### src/rtl/core_pkg.sv
// Shared definitions for the branch resolution slice.
//
// Contents:
//   CORE_PC_W            PC/target width carried in the slot record
//   OP_JUMP..OP_JUMPNE   branch opcode encodings seen in execute
//   slot_t               pipeline slot record {valid, pc, pred_taken, pred_target}
//   br_state_e           redirect/flush FSM states
//   next_seq_pc()        fall-through PC, wraps modulo 2^CORE_PC_W
package core_pkg;

  localparam int unsigned CORE_PC_W = 16;

  localparam logic [3:0] OP_JUMP   = 4'h6;  // unconditional
  localparam logic [3:0] OP_JUMPL  = 4'h7;  // taken on lflag
  localparam logic [3:0] OP_JUMPG  = 4'h8;  // taken on gflag
  localparam logic [3:0] OP_JUMPE  = 4'h9;  // taken on zflag
  localparam logic [3:0] OP_JUMPNE = 4'hA;  // taken on ~zflag

  typedef struct packed {
    logic                 valid;
    logic [CORE_PC_W-1:0] pc;
    logic                 pred_taken;
    logic [CORE_PC_W-1:0] pred_target;
  } slot_t;

  typedef enum logic [1:0] {
    ST_IDLE   = 2'd0,
    ST_FLUSH1 = 2'd1,
    ST_FLUSH2 = 2'd2
  } br_state_e;

  function automatic logic [CORE_PC_W-1:0] next_seq_pc(input logic [CORE_PC_W-1:0] pc);
    return pc + CORE_PC_W'(1);
  endfunction

endpackage

### src/rtl/br_cond_eval.sv
// Branch condition evaluator: maps the execute-stage opcode and condition
// flags to {is_branch, taken}. Purely combinational.
//
// Ports:
//   opcode_i   [3:0]  opcode of the instruction in execute
//   lflag_i           less-than flag
//   gflag_i           greater-than flag
//   zflag_i           zero/equal flag
//   is_branch_o       opcode is one of JUMP..JUMPNE
//   taken_o           resolved direction (0 for non-branches)
module br_cond_eval
  import core_pkg::*;
(
  input  logic [3:0] opcode_i,
  input  logic       lflag_i,
  input  logic       gflag_i,
  input  logic       zflag_i,
  output logic       is_branch_o,
  output logic       taken_o
);

  always_comb begin
    is_branch_o = 1'b1;
    taken_o     = 1'b0;
    case (opcode_i)
      OP_JUMP:   taken_o = 1'b1;
      OP_JUMPL:  taken_o = lflag_i;
      OP_JUMPG:  taken_o = gflag_i;
      OP_JUMPE:  taken_o = zflag_i;
      OP_JUMPNE: taken_o = ~zflag_i;
      default:   is_branch_o = 1'b0;
    endcase
  end

endmodule

### src/rtl/branch_resolve.sv
// Branch resolution unit. Carries fetched instructions through a DEC and an
// EX slot, resolves branches in EX against the predictor's guess, drives a
// two-cycle flush plus a one-cycle redirect on a mispredict, and queues a
// predictor update for every resolved branch in a one-entry buffer.
//
// Optional feature macro: BRANCH_RESOLVE_PERF_EN adds saturating 16-bit
// counters br_count (resolved branches) and mp_count (mispredicts).
//
// Ports:
//   clk, rst                 rising-edge clock, synchronous active-low reset
//   fetch_valid/pc           instruction entering DEC this cycle
//   pred_taken/pred_target   predictor guess for fetch_pc
//   stall                    hold DEC/EX slots this cycle
//   ex_opcode, ex_target     opcode and computed target of the EX instruction
//   lflag, gflag, zflag      condition flags for EX
//   upd_ready                predictor accepts the pending update
//   flush                    kill DEC/fetch (two cycles after a mispredict)
//   redirect_valid/pc        one-cycle strobe with the corrected fetch PC
//   upd_valid/pc/target/taken  predictor update (valid/ready handshake)
//   stall_req                update buffer full and not draining
//   br_count, mp_count       only with BRANCH_RESOLVE_PERF_EN
//
// Update handshake: an entry is presented while upd_valid=1 and leaves on a
// cycle where upd_valid and upd_ready are both 1; while upd_valid=1 and
// upd_ready=0 every upd_* field is held. Upstream must honour stall_req by
// raising stall, otherwise a new resolution would overwrite the held entry.
//
// The slot record width is core_pkg::CORE_PC_W, so PC_W must equal it.
module branch_resolve
  import core_pkg::*;
#(
  parameter int unsigned PC_W = CORE_PC_W
) (
  input  logic            clk,
  input  logic            rst,
  input  logic            fetch_valid,
  input  logic [PC_W-1:0] fetch_pc,
  input  logic            pred_taken,
  input  logic [PC_W-1:0] pred_target,
  input  logic            stall,
  input  logic [3:0]      ex_opcode,
  input  logic [PC_W-1:0] ex_target,
  input  logic            lflag,
  input  logic            gflag,
  input  logic            zflag,
  input  logic            upd_ready,
  output logic            flush,
  output logic [PC_W-1:0] redirect_pc,
  output logic            redirect_valid,
  output logic            upd_valid,
  output logic [PC_W-1:0] upd_pc,
  output logic [PC_W-1:0] upd_target,
  output logic            upd_taken,
  output logic            stall_req
`ifdef BRANCH_RESOLVE_PERF_EN
  ,
  output logic [15:0]     br_count,
  output logic [15:0]     mp_count
`endif
);

  slot_t           dec_q, dec_d;
  slot_t           ex_q, ex_d;
  br_state_e       state_q;
  logic            flush_q;
  logic            redirect_valid_q;
  logic [PC_W-1:0] redirect_pc_q;

  logic            upd_valid_q, upd_valid_d;
  logic [PC_W-1:0] upd_pc_q, upd_pc_d;
  logic [PC_W-1:0] upd_target_q, upd_target_d;
  logic            upd_taken_q, upd_taken_d;

  logic            is_branch;
  logic            taken;
  logic            resolve;
  logic            mispredict;
  logic            enq;
  logic            pop;

  br_cond_eval u_cond (
    .opcode_i    (ex_opcode),
    .lflag_i     (lflag),
    .gflag_i     (gflag),
    .zflag_i     (zflag),
    .is_branch_o (is_branch),
    .taken_o     (taken)
  );

  // Resolution only happens in IDLE, so FLUSH1/FLUSH2 never evaluate a
  // mispredict even if a stale EX entry were present.
  assign resolve    = ex_q.valid && !stall && (state_q == ST_IDLE);
  // A non-branch predicted taken falls out of the first term (taken=0).
  assign mispredict = resolve &&
                      ((taken != ex_q.pred_taken) ||
                       (taken && (ex_target != ex_q.pred_target)));
  assign enq        = resolve && is_branch;
  assign pop        = upd_valid_q && upd_ready;

  // DEC/EX slots. A mispredict kills both slots, including the instruction
  // being fetched in the same cycle.
  always_comb begin
    dec_d = dec_q;
    ex_d  = ex_q;
    if (!stall) begin
      ex_d              = dec_q;
      dec_d.valid       = fetch_valid && !flush_q;
      dec_d.pc          = fetch_pc;
      dec_d.pred_taken  = pred_taken;
      dec_d.pred_target = pred_target;
    end
    if (mispredict) begin
      dec_d.valid = 1'b0;
      ex_d.valid  = 1'b0;
    end
  end

  always_ff @(posedge clk) begin
    if (!rst) begin
      dec_q <= '0;
      ex_q  <= '0;
    end else begin
      dec_q <= dec_d;
      ex_q  <= ex_d;
    end
  end

  // Redirect/flush FSM; flush is high in FLUSH1 and FLUSH2, the redirect
  // strobe only in the first of them.
  always_ff @(posedge clk) begin
    if (!rst) begin
      state_q          <= ST_IDLE;
      flush_q          <= 1'b0;
      redirect_valid_q <= 1'b0;
      redirect_pc_q    <= '0;
    end else begin
      redirect_valid_q <= 1'b0;
      case (state_q)
        ST_IDLE: begin
          if (mispredict) begin
            state_q          <= ST_FLUSH1;
            flush_q          <= 1'b1;
            redirect_valid_q <= 1'b1;
            redirect_pc_q    <= taken ? ex_target : next_seq_pc(ex_q.pc);
          end
        end
        ST_FLUSH1: state_q <= ST_FLUSH2;
        ST_FLUSH2: begin
          state_q <= ST_IDLE;
          flush_q <= 1'b0;
        end
        default: begin
          state_q <= ST_IDLE;
          flush_q <= 1'b0;
        end
      endcase
    end
  end

  // One-entry update buffer. Enqueue wins over pop so a same-cycle
  // pop+enqueue reloads the entry with no bubble.
  always_comb begin
    upd_valid_d  = upd_valid_q;
    upd_pc_d     = upd_pc_q;
    upd_target_d = upd_target_q;
    upd_taken_d  = upd_taken_q;
    if (pop) begin
      upd_valid_d = 1'b0;
    end
    if (enq) begin
      upd_valid_d  = 1'b1;
      upd_pc_d     = ex_q.pc;
      upd_target_d = ex_target;
      upd_taken_d  = taken;
    end
  end

  always_ff @(posedge clk) begin
    if (!rst) begin
      upd_valid_q  <= 1'b0;
      upd_pc_q     <= '0;
      upd_target_q <= '0;
      upd_taken_q  <= 1'b0;
    end else begin
      upd_valid_q  <= upd_valid_d;
      upd_pc_q     <= upd_pc_d;
      upd_target_q <= upd_target_d;
      upd_taken_q  <= upd_taken_d;
    end
  end

`ifdef BRANCH_RESOLVE_PERF_EN
  logic [15:0] br_count_q;
  logic [15:0] mp_count_q;

  always_ff @(posedge clk) begin
    if (!rst) begin
      br_count_q <= '0;
      mp_count_q <= '0;
    end else begin
      if (enq && (br_count_q != 16'hFFFF)) begin
        br_count_q <= br_count_q + 16'd1;
      end
      if (mispredict && (mp_count_q != 16'hFFFF)) begin
        mp_count_q <= mp_count_q + 16'd1;
      end
    end
  end

  assign br_count = br_count_q;
  assign mp_count = mp_count_q;
`endif

  assign flush          = flush_q;
  assign redirect_valid = redirect_valid_q;
  assign redirect_pc    = redirect_pc_q;
  assign upd_valid      = upd_valid_q;
  assign upd_pc         = upd_pc_q;
  assign upd_target     = upd_target_q;
  assign upd_taken      = upd_taken_q;
  assign stall_req      = upd_valid_q && !upd_ready;

endmodule
### config.mk
export PLATFORM = asap7
export DESIGN_NAME = branch_resolve
export DESIGN_NICKNAME = d
export VERILOG_FILES = /design/src/rtl/core_pkg.sv /design/src/rtl/br_cond_eval.sv /design/src/rtl/branch_resolve.sv
export SDC_FILE = /design/constraint.sdc
export NUM_CORES = 1
export LEC_CHECK = 0
export ABC_AREA = 1
export BUFFER_PORTS_ARGS = -buffer_cell BUFx2_ASAP7_75t_R
export CAP_MARGIN = 25
export CORE_AREA = 1 1 13.5 14.9
export CORNER = TC
export DETAILED_ROUTE_END_ITERATION = 10
export DIE_AREA = 0 0 14.5 15.9
export GPL_TIMING_DRIVEN = 1
export PLACE_DENSITY = 0.78
export SETUP_SLACK_MARGIN = 30.0
export SLEW_MARGIN = 15
export SYNTH_ARGS = -nofsm -noshare
export SYNTH_HDL_FRONTEND = slang
export SYNTH_SLANG_ARGS = --single-unit
### constraint.sdc
# times in ps, capacitances in fF
create_clock -name clk -period 260 [get_ports clk]
set_input_delay 26 -clock clk [delete_from_list [all_inputs] [get_ports clk]]
set_output_delay 26 -clock clk [all_outputs]
set_load 2 [all_outputs]
==> flow_metrics.py, run 1 <==
metrics = {
    "finish": {
        "fin_nets": 934,
        "ff_latch_area_um2": 35.6,
        "postLayoutCoreUtil_pct": 64.5,
        "nFillCells": 847,
        "multiInputGateArea_um2": 41.6,
        "area_growth_syn_to_layout_pct": 30.1,
        "diodes": 0,
        "layout-drive-gt1-share_pct": 50.6,
    },
    "logic_synthesis": {
        "ys_warn_count": 1,
        "synth_simple_gate_area_share_pct": 16.1,
        "synth-adder-area-share_pct": 0,
        "synth-xor-area-share_pct": 1.70,
        "syn_area_um2": 85.1,
        "seq_area_frac_synth_pct": 41.8,
        "synthCells": 655,
        "synth_nets": 716,
        "synth_comb_area_leader": "compound AO/OA/AOI/OAI gates",
        "synth-compound-area-share_pct": 30.8,
        "synthDistinctLibCells": 27,
        "ys_seq_elements": 122,
        "syn_avg_cell_area_um2": 0.130,
    },
    "routing": {
        "ant_nets": 0,
        "drc_errors": 0,
        "drt-initial-drc-count": 78,
        "wl_per_cell_um": 1.79,
        "vias_per_cell": 6.43,
        "vias": 6349,
        "routed_wl_mm": 1.77,
        "first_pass_iters": 3,
    },
    "power": {
        "p_comb_share_pct": 13.9,
        "seq_power_share_pct": 39.6,
        "p_leak_uw": 0.105,
        "powerDensity_mw_per_mm2": 13800,
        "clock_power_share_pct": 46.5,
        "max-vdd-ir-drop_mv": 5.63,
        "p_sw_uw": 359,
        "swShare_pct": 23.4,
        "internal_power_uw": 1170,
    },
    "critical_path": {
        "path_cells": "NAND2x1, OAI21x1, NOR2x1, NAND3x1, INVx1, NAND2x1, OAI21x1, BUFx6f, NAND3x1, OAI21x1",
        "ff2ff_setup_slack_ps": 4,
        "critPathRequiredTime_ps": 334,
        "cp.arrival_ps": 330,
        "crit_path_top_delay_cell": "DFFHQNx1",
        "r2r-end": "redirect_pc[14]$_SDFFE_PN0P_",
        "critPathMaxFanout": 8,
        "max_stage_delay_ps": 64,
        "ff2ff_path_depth": 10,
        "end_kind": "flip-flop",
        "reg2reg_from": "ex_q[11]$_SDFFE_PN0N_",
        "path_common_cell": "OAI21x1",
        "worstSetupStartpointType": "flip-flop",
        "crit_type": "reg -> reg",
    },
    "placement": {
        "dp.final_hpwl_mm": 1.28,
        "io_buffers": 113,
        "gp_congestion": 0.541,
    },
    "floorplanning": {
        "die_w_um": 14.5,
        "dieArea_um2": 231,
        "coreArea_um2": 172,
        "ios": 114,
        "rows": 51,
        "die_height_um": 15.9,
        "start_util_pct": 49.6,
    },
    "cts": {
        "cts_sinks": 122,
        "numCtsBuffers": 17,
        "path_clk_slew_ps": 14,
        "cts_root_buf": "BUFx4",
        "insertion_delay_ps": 84,
        "cts_buffer_depth": 2,
        "cts_tree": "done",
        "h-tree-depth": 4,
    },
    "global_route": {
        "grt_overflow_total": 0,
        "grt_pass1_vias": 6062,
        "grt_max_degree": 72,
        "grt_pass1_wl_mm": 2.80,
        "gr-usage-all-layers_pct": 9.50,
    },
    "min_path": {
        "hp-class": "in -> reg",
        "hold_path_end": "ex_q[0]$_SDFFE_PN0N_",
        "min_from": "stall",
        "min_path_cells": 4,
    },
    "sta": {
        "rsz0062_at_grt": "true",
        "report.final.slew_viol_count": 0,
        "finalCritPeriodShare_pct": 98.3,
        "period_minus_slack_ps": 256,
        "fmax_mhz": 3910,
        "relSlewSlack_pct": 53.8,
        "hold_ws_ps": 3.14,
        "tightest_slew_ps": 148,
        "setup_violations": 0,
        "finalHoldViolCount": 0,
        "finClkSkew_ps": 6.29,
    },
    "status": {
        "run_status": "finished, final reports clean",
    },
    "job": {
        "cap_viol_max_count": 0,
    },
}
[registers in the layout (all words and copies together), names as in the netlist]
| register | flops |
|---|---|
| upd_taken | 1 |
| redirect_pc | 16 |
| redirect_valid | 1 |
| dec_q | 34 |
| flush | 1 |
| ex_q | 34 |
| upd_pc | 16 |
| upd_target | 16 |
| state_q | 2 |
| upd_valid | 1 |
[per-layer routing]
layer  global-route usage, %  vias to the layer above  wire length, um
M4                      2.96                       70              145
M5                      3.12                        0               86
M7                         0                        -                0
M2                      21.1                     3383              680
M6                         0                        0                0
M3                      19.1                      325              854
M1                         -                     2571                -
[critical path: cells and delay by family, from the launching register on]
kind	cells	cell delay, ps
AOI/OAI and AO/OA	3	48
buffers and inverters	2	43
DFF	1	64
and+or+nand+nor	5	88
[layout by cell type (no fill, tap or decap), types with 2 or more instances in the layout]
master	netlist	final
BUFx2	38	199
DFFHQNx1	122	119
OA21x2	116	116
INVx1	107	103
NAND2x1	49	49
AO21x1	37	36
AOI21x1	36	36
NOR2x1	28	27
BUFx3	2	27
OAI21x1	22	22
BUFx10	0	22
OA211x2	20	20
NAND3x1	20	19
BUFx6f	3	13
OAI22x1	12	12
XOR2x2	9	9
OR2x2	6	6
AND2x2	6	6
INVx2	2	5
NOR3x1	5	5
AND3x1	5	5
NAND3x2	2	3
BUFx4f	0	3
BUFx24	0	3
DFFHQNx2	0	3
NAND2x2	2	2
NOR2x2	1	2
AOI22x1	2	2
INVx5	0	2
INVx3	0	2
[synthesized netlist by cell type]
library cell | n | share of area (%)
OA21x2 | 116 | 14
NAND2x1 | 49 | 5.0
INVx1 | 107 | 5.5
AND2x2 | 6 | 0.62
XOR2x2 | 9 | 1.7
NOR2x2 | 1 | 0.17
AND3x1 | 5 | 0.51
INVx2 | 2 | 0.14
OAI21x1 | 22 | 3.0
BUFx3 | 2 | 0.21
BUFx2 | 38 | 3.3
OR3x1 | 1 | 0.10
NOR2x1 | 28 | 2.9
BUFx6f | 3 | 0.51
NAND2x2 | 2 | 0.34
NAND3x1 | 20 | 3.8
OA211x2 | 20 | 2.7
NOR3x1 | 5 | 0.94
AOI21x1 | 36 | 4.9
DFFHQNx1 | 122 | 42
NOR3x2 | 1 | 0.34
AOI22x1 | 2 | 0.34
OR4x1 | 1 | 0.12
AO21x1 | 37 | 3.8
OAI22x1 | 12 | 2.1
NAND3x2 | 2 | 0.68
OR2x2 | 6 | 0.62
[power groups by stage]
stage | Sequential [uW] | Combinational, uW | Clock, uW
floorplan | 621 | 146 | 0
global placement | 623 | 184 | 0
detailed placement | 624 | 186 | 0
CTS | 608 | 210 | 714
global route | 608 | 223 | 731
finish | 608 | 213 | 712
[repair_timing]
action / CTS / global route
cloned: 2 / 2
pin swaps: 2 / 13
resized for setup: 12 / 5
hold endpoints to repair: 61 / 0
hold buffers: 87 / 0
setup buffers: 6 / 5
endpoints found under the setup margin: 54 / 55
[kinds of logic after synthesis]
| family | after synthesis |
|---|---|
| DFF | 122 |
| AOI/OAI and AO/OA | 245 |
| buffers and inverters | 152 |
| xor gates and xnor gates | 9 |
| and+or+nand+nor | 127 |
[how the worst max path moves through the flow]
| stage | cells after the start | start | to | slack, ps |
|---|---|---|---|---|
| floorplan | 10 | ex_q[12]$_SDFFE_PN0N_ | redirect_pc[2]$_SDFFE_PN0P_ | 7 |
| global placement | 8 | ex_q[17]$_SDFFE_PN0N_ | redirect_pc[12]$_SDFFE_PN0P_ | 7 |
| detailed placement | 8 | ex_q[17]$_SDFFE_PN0N_ | redirect_pc[12]$_SDFFE_PN0P_ | 2 |
| CTS | 9 | ex_q[11]$_SDFFE_PN0N_ | ex_q[33]$_SDFFE_PP0N_ | 9 |
| global route | 9 | ex_q[11]$_SDFFE_PN0N_ | redirect_pc[3]$_SDFFE_PN0P_ | -6 |
| finish | 10 | ex_q[11]$_SDFFE_PN0N_ | redirect_pc[14]$_SDFFE_PN0P_ | 4 |
[metrics by stage]
step                      power (uW)  instance area (um^2)  setup TNS [ps]  cells  setup slack (ps)
after detailed placement         810                  96.2               0    854              1.91
after global routing            1560                   111           -71.5    987             -5.96
after CTS                       1530                   110               0    980              8.55
after global placement           807                  96.2               0    854              7.26
final                           1530                   111               0    987              4.45
after floorplan                  767                  85.4               0    655              7.45
[area by class of cell]
cell class                      count  share of cell area [%]
Sequential cell                   122                    32.2
Clock buffer                       27                    5.28
Tap cell                          102                    2.69
Clock inverter                      4                   0.329
Multi-Input combinational cell    381                    37.6
Inverter                          109                    4.42
Timing Repair Buffer              242                    17.6
Note: power is estimated with default switching activity, not from simulation.
==> run 2: changes to the inputs <==
Settings changed: CORE_AREA 1 1 13.5 14.9 to 1 1 19.4 10.5, DIE_AREA 0 0 14.5 15.9 to 0 0 20.4 11.5, PLACE_DENSITY 0.78 to 0.79.
==> run 2 against run 1 <==
  * The flow now finishes with violations (negative setup slack)
  * Critical path depth is 1 lower
  * Sequential power hardly changed
  * Power is 3.8% lower
  * Via count is 4.6% higher
  * Sequential cell count stayed put
  * Cell count is 2.6% lower
  * Fmax is 6.5% lower
  * Die area is 1.8% higher
  * Global-route usage is 0.33 points higher
  * Register-to-register slack worse by 18 ps
  * Routed wire length is 11% higher
  * Critical path type unchanged
==> flow_metrics.py, run 2 (synthesized netlist as in run 1, its figures left out) <==
metrics = {
    "routing": {
        "wl_m4_um": 242,
        "wl_m2_um": 792,
        "wl_per_cell_um": 2.04,
        "drt-initial-drc-count": 124,
        "routed_wl_mm": 1.96,
        "vias_per_cell": 6.91,
        "ant_nets": 0,
        "m3_length_um": 833,
        "drc_errors": 0,
        "first_pass_iters": 4,
        "vias": 6641,
    },
    "critical_path": {
        "cp.buffers_inverters": 2,
        "critPathRequiredTime_ps": 333,
        "path_cells": "AND2x2, NOR3x1, NAND3x1, INVx1, NAND2x1, OAI21x1, BUFx3, NAND2x2, OAI22x1",
        "critical_path_depth": 9,
        "ff2ff_path_depth": 9,
        "path_delay_family": "simple AND/OR/NAND/NOR gates",
        "max_stage_delay_ps": 63,
        "critPathMaxFanout": 5,
        "end_kind": "flip-flop",
        "crit_path_top_delay_cell": "DFFHQNx1",
        "cp.arrival_ps": 347,
        "worstSetupStartpointType": "flip-flop",
        "crit_type": "reg -> reg",
    },
    "cts": {
        "cts_tree": "done",
        "cts_root_buf": "BUFx4",
        "cts_sinks": 122,
        "numCtsBuffers": 17,
        "h-tree-depth": 4,
        "cts_buffer_depth": 2,
        "path_clk_slew_ps": 18,
        "insertion_delay_ps": 85,
    },
    "placement": {
        "io_buffers": 113,
        "dp.final_hpwl_mm": 1.35,
        "gp_congestion": 0.593,
    },
    "global_route": {
        "busiest_layer": "M2",
        "grt_overflow_total": 0,
        "grt_pass1_wl_mm": 2.93,
        "gr-usage-all-layers_pct": 9.83,
        "m4_usage_pct": 3.53,
        "grt_pass1_vias": 5961,
        "grt_max_degree": 65,
        "use_m2_pct": 25.2,
        "use_m3_pct": 16.4,
    },
    "finish": {
        "area_growth_syn_to_layout_pct": 31.7,
        "postLayoutCoreUtil_pct": 66.5,
        "top_regs": "dec_q: 34 flops, ex_q: 34 flops",
        "fin_nets": 941,
        "layout_commonest_cell": "BUFx2",
        "nFillCells": 776,
        "layout-drive-gt1-share_pct": 51.3,
        "diodes": 0,
        "mostFrequentLayoutCells": "BUFx2 (201), DFFHQNx1 (119), OA21x2 (116)",
    },
    "sta": {
        "setup_violations": 17,
        "finClkSkew_ps": 6.55,
        "worst_slack_ps": -13.3,
        "period_minus_slack_ps": 273,
        "relSlewSlack_pct": 57.4,
        "report.final.slew_viol_count": 0,
        "finalCritPeriodShare_pct": 105,
        "finalHoldViolCount": 0,
        "rsz0062_at_grt": "true",
        "tightest_slew_ps": 136,
        "fmax_mhz": 3660,
    },
    "power": {
        "power_uw": 1470,
        "max-vdd-ir-drop_mv": 4.46,
        "p_leak_uw": 0.105,
        "powerDensity_mw_per_mm2": 13100,
    },
    "floorplanning": {
        "start_util_pct": 50.5,
        "die_w_um": 20.4,
        "dieArea_um2": 235,
        "die_height_um": 11.5,
        "ios": 114,
        "coreArea_um2": 169,
        "rows": 34,
    },
    "status": {
        "run_status": "finished, violations left",
        "violations": "negative setup slack",
    },
    "job": {
        "cap_viol_max_count": 0,
    },
    "min_path": {
        "hp-class": "in -> reg",
        "min_path_cells": 4,
    },
}
## run 2: path summary, 6_finish.rpt
kind,slack [ps],from,endpoint
min reg2reg,48,dec_q[17]$_SDFFE_PN0N_,ex_q[17]$_SDFFE_PN0N_
max,-13,ex_q[5]$_SDFFE_PN0N_,redirect_pc[4]$_SDFFE_PN0P_
min,4,ex_target[10],upd_target[10]$_SDFFE_PN0P_
max reg2reg,-13,ex_q[5]$_SDFFE_PN0N_,redirect_pc[4]$_SDFFE_PN0P_
## run 2: final cells by class
| cell class | instances | area [um^2] | area share, % |
|---|---|---|---|
| clock buffers | 18 | 3.81 | 3.39 |
| clock inverters | 14 | 3.56 | 3.17 |
| inverters | 109 | 4.94 | 4.41 |
| multi-input cells | 383 | 42.2 | 37.6 |
| flip-flops and latches | 122 | 35.6 | 31.8 |
| well taps | 68 | 1.98 | 1.77 |
| repair buffers | 246 | 20.0 | 17.9 |
| repair inverters | 1 | 0.0583 | 0.0520 |
## run 2: power by group
part	leakage [uW]	total [uW]	switching [uW]	internal (uW)
Combinational	0.0700	219	108	111
Sequential	0.0274	606	20.0	586
Clock	0.00795	649	300	348
## run 2: worst min-delay path: stages
cell	delay, ps
BUFx2	15
BUFx2	22
OA21x2	24
OA21x2	16
## run 2: stage by stage
step / setup slack, ps / area [um^2] / TNS (ps) / instances / hold WS [ps]
after detailed placement: -3.29 / 95.0 / -5.09 / 821 / 49.0
after global routing: -16.7 / 112 / -223 / 961 / 0.239
final: -13.3 / 112 / -144 / 961 / 4.12
after floorplan: 7.45 / 85.4 / 0 / 655 / 45.1
after CTS: -0.893 / 109 / -2.57 / 943 / 1.47
after global placement: 4.16 / 95.0 / 0 / 821 / 49.2
## run 2: what timing repair did
item	CTS	global route
resized for setup	10	21
gates cloned	0	7
hold buffers	88	1
setup buffers	2	10
hold endpoints to repair	61	1
endpoints found under the setup margin	53	54
pin swaps	10	14
## run 2: layer usage
layer | vias to the layer above | part of all wire (%)
M1 | 2586 | -
M2 | 3529 | 40
M3 | 440 | 43
M4 | 86 | 12
M5 | 0 | 4.5
M6 | 0 | 0
M7 | - | 0
==> run 3: changes to the inputs <==
Settings changed: RECOVER_POWER from default to 100.
==> run 3 against run 2 <==
  * The flow still finishes with violations (negative setup slack)
  * Sequential share of layout area increased by 0.15 points
  * Worst hold slack improved by 0.84 ps
  * Cell area decreased by 0.46%
==> flow_metrics.py, run 3 (synthesized netlist as in run 1, its figures left out) <==
metrics = {
    "floorplanning": {
        "rows": 34,
        "die_w_um": 20.4,
        "dieArea_um2": 235,
        "coreArea_um2": 169,
        "start_util_pct": 50.5,
        "ios": 114,
        "die_height_um": 11.5,
    },
    "finish": {
        "fin_nets": 941,
        "ff_latch_area_um2": 35.6,
        "area_growth_syn_to_layout_pct": 31.1,
        "multiInputGateArea_um2": 42.2,
        "diodes": 0,
        "layout-drive-gt1-share_pct": 51.3,
        "final_area_um2": 112,
        "top_regs": "dec_q: 34 flops, ex_q: 34 flops",
        "nFillCells": 785,
        "layout_commonest_cell": "BUFx2",
        "mostFrequentLayoutCells": "BUFx2 (208), DFFHQNx1 (119), OA21x2 (116)",
    },
    "cts": {
        "cts_tree": "done",
        "cts_buffer_depth": 2,
        "cts_sinks": 122,
        "h-tree-depth": 4,
        "insertion_delay_ps": 85,
        "cts_root_buf": "BUFx4",
        "path_clk_slew_ps": 18,
        "numCtsBuffers": 17,
    },
    "placement": {
        "dp.final_hpwl_mm": 1.35,
        "io_buffers": 113,
        "place_area_um2": 95.0,
        "gp_congestion": 0.593,
        "dp_slack_ps": -3.29,
    },
    "power": {
        "p_comb_share_pct": 14.8,
        "powerDensity_mw_per_mm2": 13200,
        "clock_power_share_pct": 44.1,
        "swShare_pct": 29.1,
        "max-vdd-ir-drop_mv": 4.48,
        "power_uw": 1470,
        "internal_power_uw": 1040,
        "p_leak_uw": 0.104,
        "seq_power_share_pct": 41.1,
        "p_sw_uw": 429,
    },
    "critical_path": {
        "critPathMaxFanout": 5,
        "cp.arrival_ps": 346,
        "ff2ff_path_depth": 9,
        "crit_type": "reg -> reg",
        "worstSetupStartpointType": "flip-flop",
        "end_kind": "flip-flop",
        "critPathRequiredTime_ps": 333,
        "ff2ff_setup_slack_ps": -13,
    },
    "sta": {
        "report.final.slew_viol_count": 0,
        "worst_slack_ps": -12.9,
        "finalHoldViolCount": 0,
        "tightest_slew_ps": 190,
        "setup_violations": 17,
        "period_minus_slack_ps": 273,
        "hold_ws_ps": 4.97,
        "finalCritPeriodShare_pct": 105,
        "fmax_mhz": 3660,
        "relSlewSlack_pct": 40.5,
        "finClkSkew_ps": 6.58,
        "rsz0062_at_grt": "true",
    },
    "routing": {
        "routed_wl_mm": 1.95,
        "vias": 6635,
        "vias_per_cell": 6.90,
        "ant_nets": 0,
        "drt-initial-drc-count": 150,
        "first_pass_iters": 6,
        "wl_per_cell_um": 2.03,
        "drc_errors": 0,
    },
    "global_route": {
        "gr-usage-all-layers_pct": 9.83,
        "grt_overflow_total": 0,
        "grt_max_degree": 65,
        "grt_pass1_wl_mm": 2.93,
        "grt_pass1_vias": 5961,
    },
    "status": {
        "violations": "negative setup slack",
        "run_status": "finished, violations left",
    },
    "job": {
        "cap_viol_max_count": 0,
    },
    "min_path": {
        "hp-class": "in -> reg",
        "min_path_cells": 4,
    },
}
-- run 3: changes by cell type in the layout (fill, tap and decap cells not counted) --
cell     change
BUFx2        +7
BUFx12f      -1
BUFx3        -2
BUFx6f       -4
-- run 3: power groups by stage --
stage / registers [uW] / clock network [uW] / logic, uW
after global routing: 606 / 670 / 227
final: 606 / 649 / 218
after floorplan: 621 / 0 / 146
after CTS: 606 / 650 / 211
after detailed placement: 624 / 0 / 186
after global placement: 623 / 0 / 185
-- run 3: routing by layer --
layer  routed length (um)  share of wire (%)  track usage (%)
M7                      0                  0                0
M3                    831                 43             16.4
M6                      0                  0                0
M4                    244                 13             3.53
M5                     88                4.5             3.69
M2                    785                 40             25.2
-- run 3: critical path, cell delays in order, from the launching register on --
cell and delay [ps]:
DFFHQNx1 63, AND2x2 27, NOR3x1 14, NAND3x1 30, INVx1 17, NAND2x1 15, OAI21x1 22, BUFx3 28
NAND2x2 21, OAI22x1 21
-- run 3: worst paths after layout --
check | from | end
min | ex_target[10] | upd_target[10]$_SDFFE_PN0P_
min reg2reg | dec_q[17]$_SDFFE_PN0N_ | ex_q[17]$_SDFFE_PN0N_
max | ex_q[5]$_SDFFE_PN0N_ | redirect_pc[4]$_SDFFE_PN0P_
max reg2reg | ex_q[5]$_SDFFE_PN0N_ | redirect_pc[4]$_SDFFE_PN0P_
-- run 3: through the flow --
stage | utilization, % | TNS, ps | std cells
floorplan | - | 0 | 655
global placement | 56.4 | 0 | 821
detailed placement | 56.4 | -5.09 | 821
CTS | 65.0 | -2.57 | 943
global route | 66.2 | -259 | 961
finish | 66.2 | -142 | 961
-- run 3: area by class of cell --
type / count / area share, %
clock inverters: 14 / 3.19
repair inverters: 1 / 0.0522
repair buffers: 246 / 17.5
flip-flops and latches: 122 / 31.9
well taps: 68 / 1.78
multi-input cells: 383 / 37.8
inverters: 109 / 4.43
clock buffers: 18 / 3.41
-- run 3: what timing repair did --
item                                   4_1_cts  5_1_grt
setup buffers                                2       10
hold buffers                                88        1
endpoints found under the hold margin       61        1
setup endpoints to repair                   53       54
gates cloned                                 0        7
gates resized for setup                     10       21
pin swaps                                   10       14
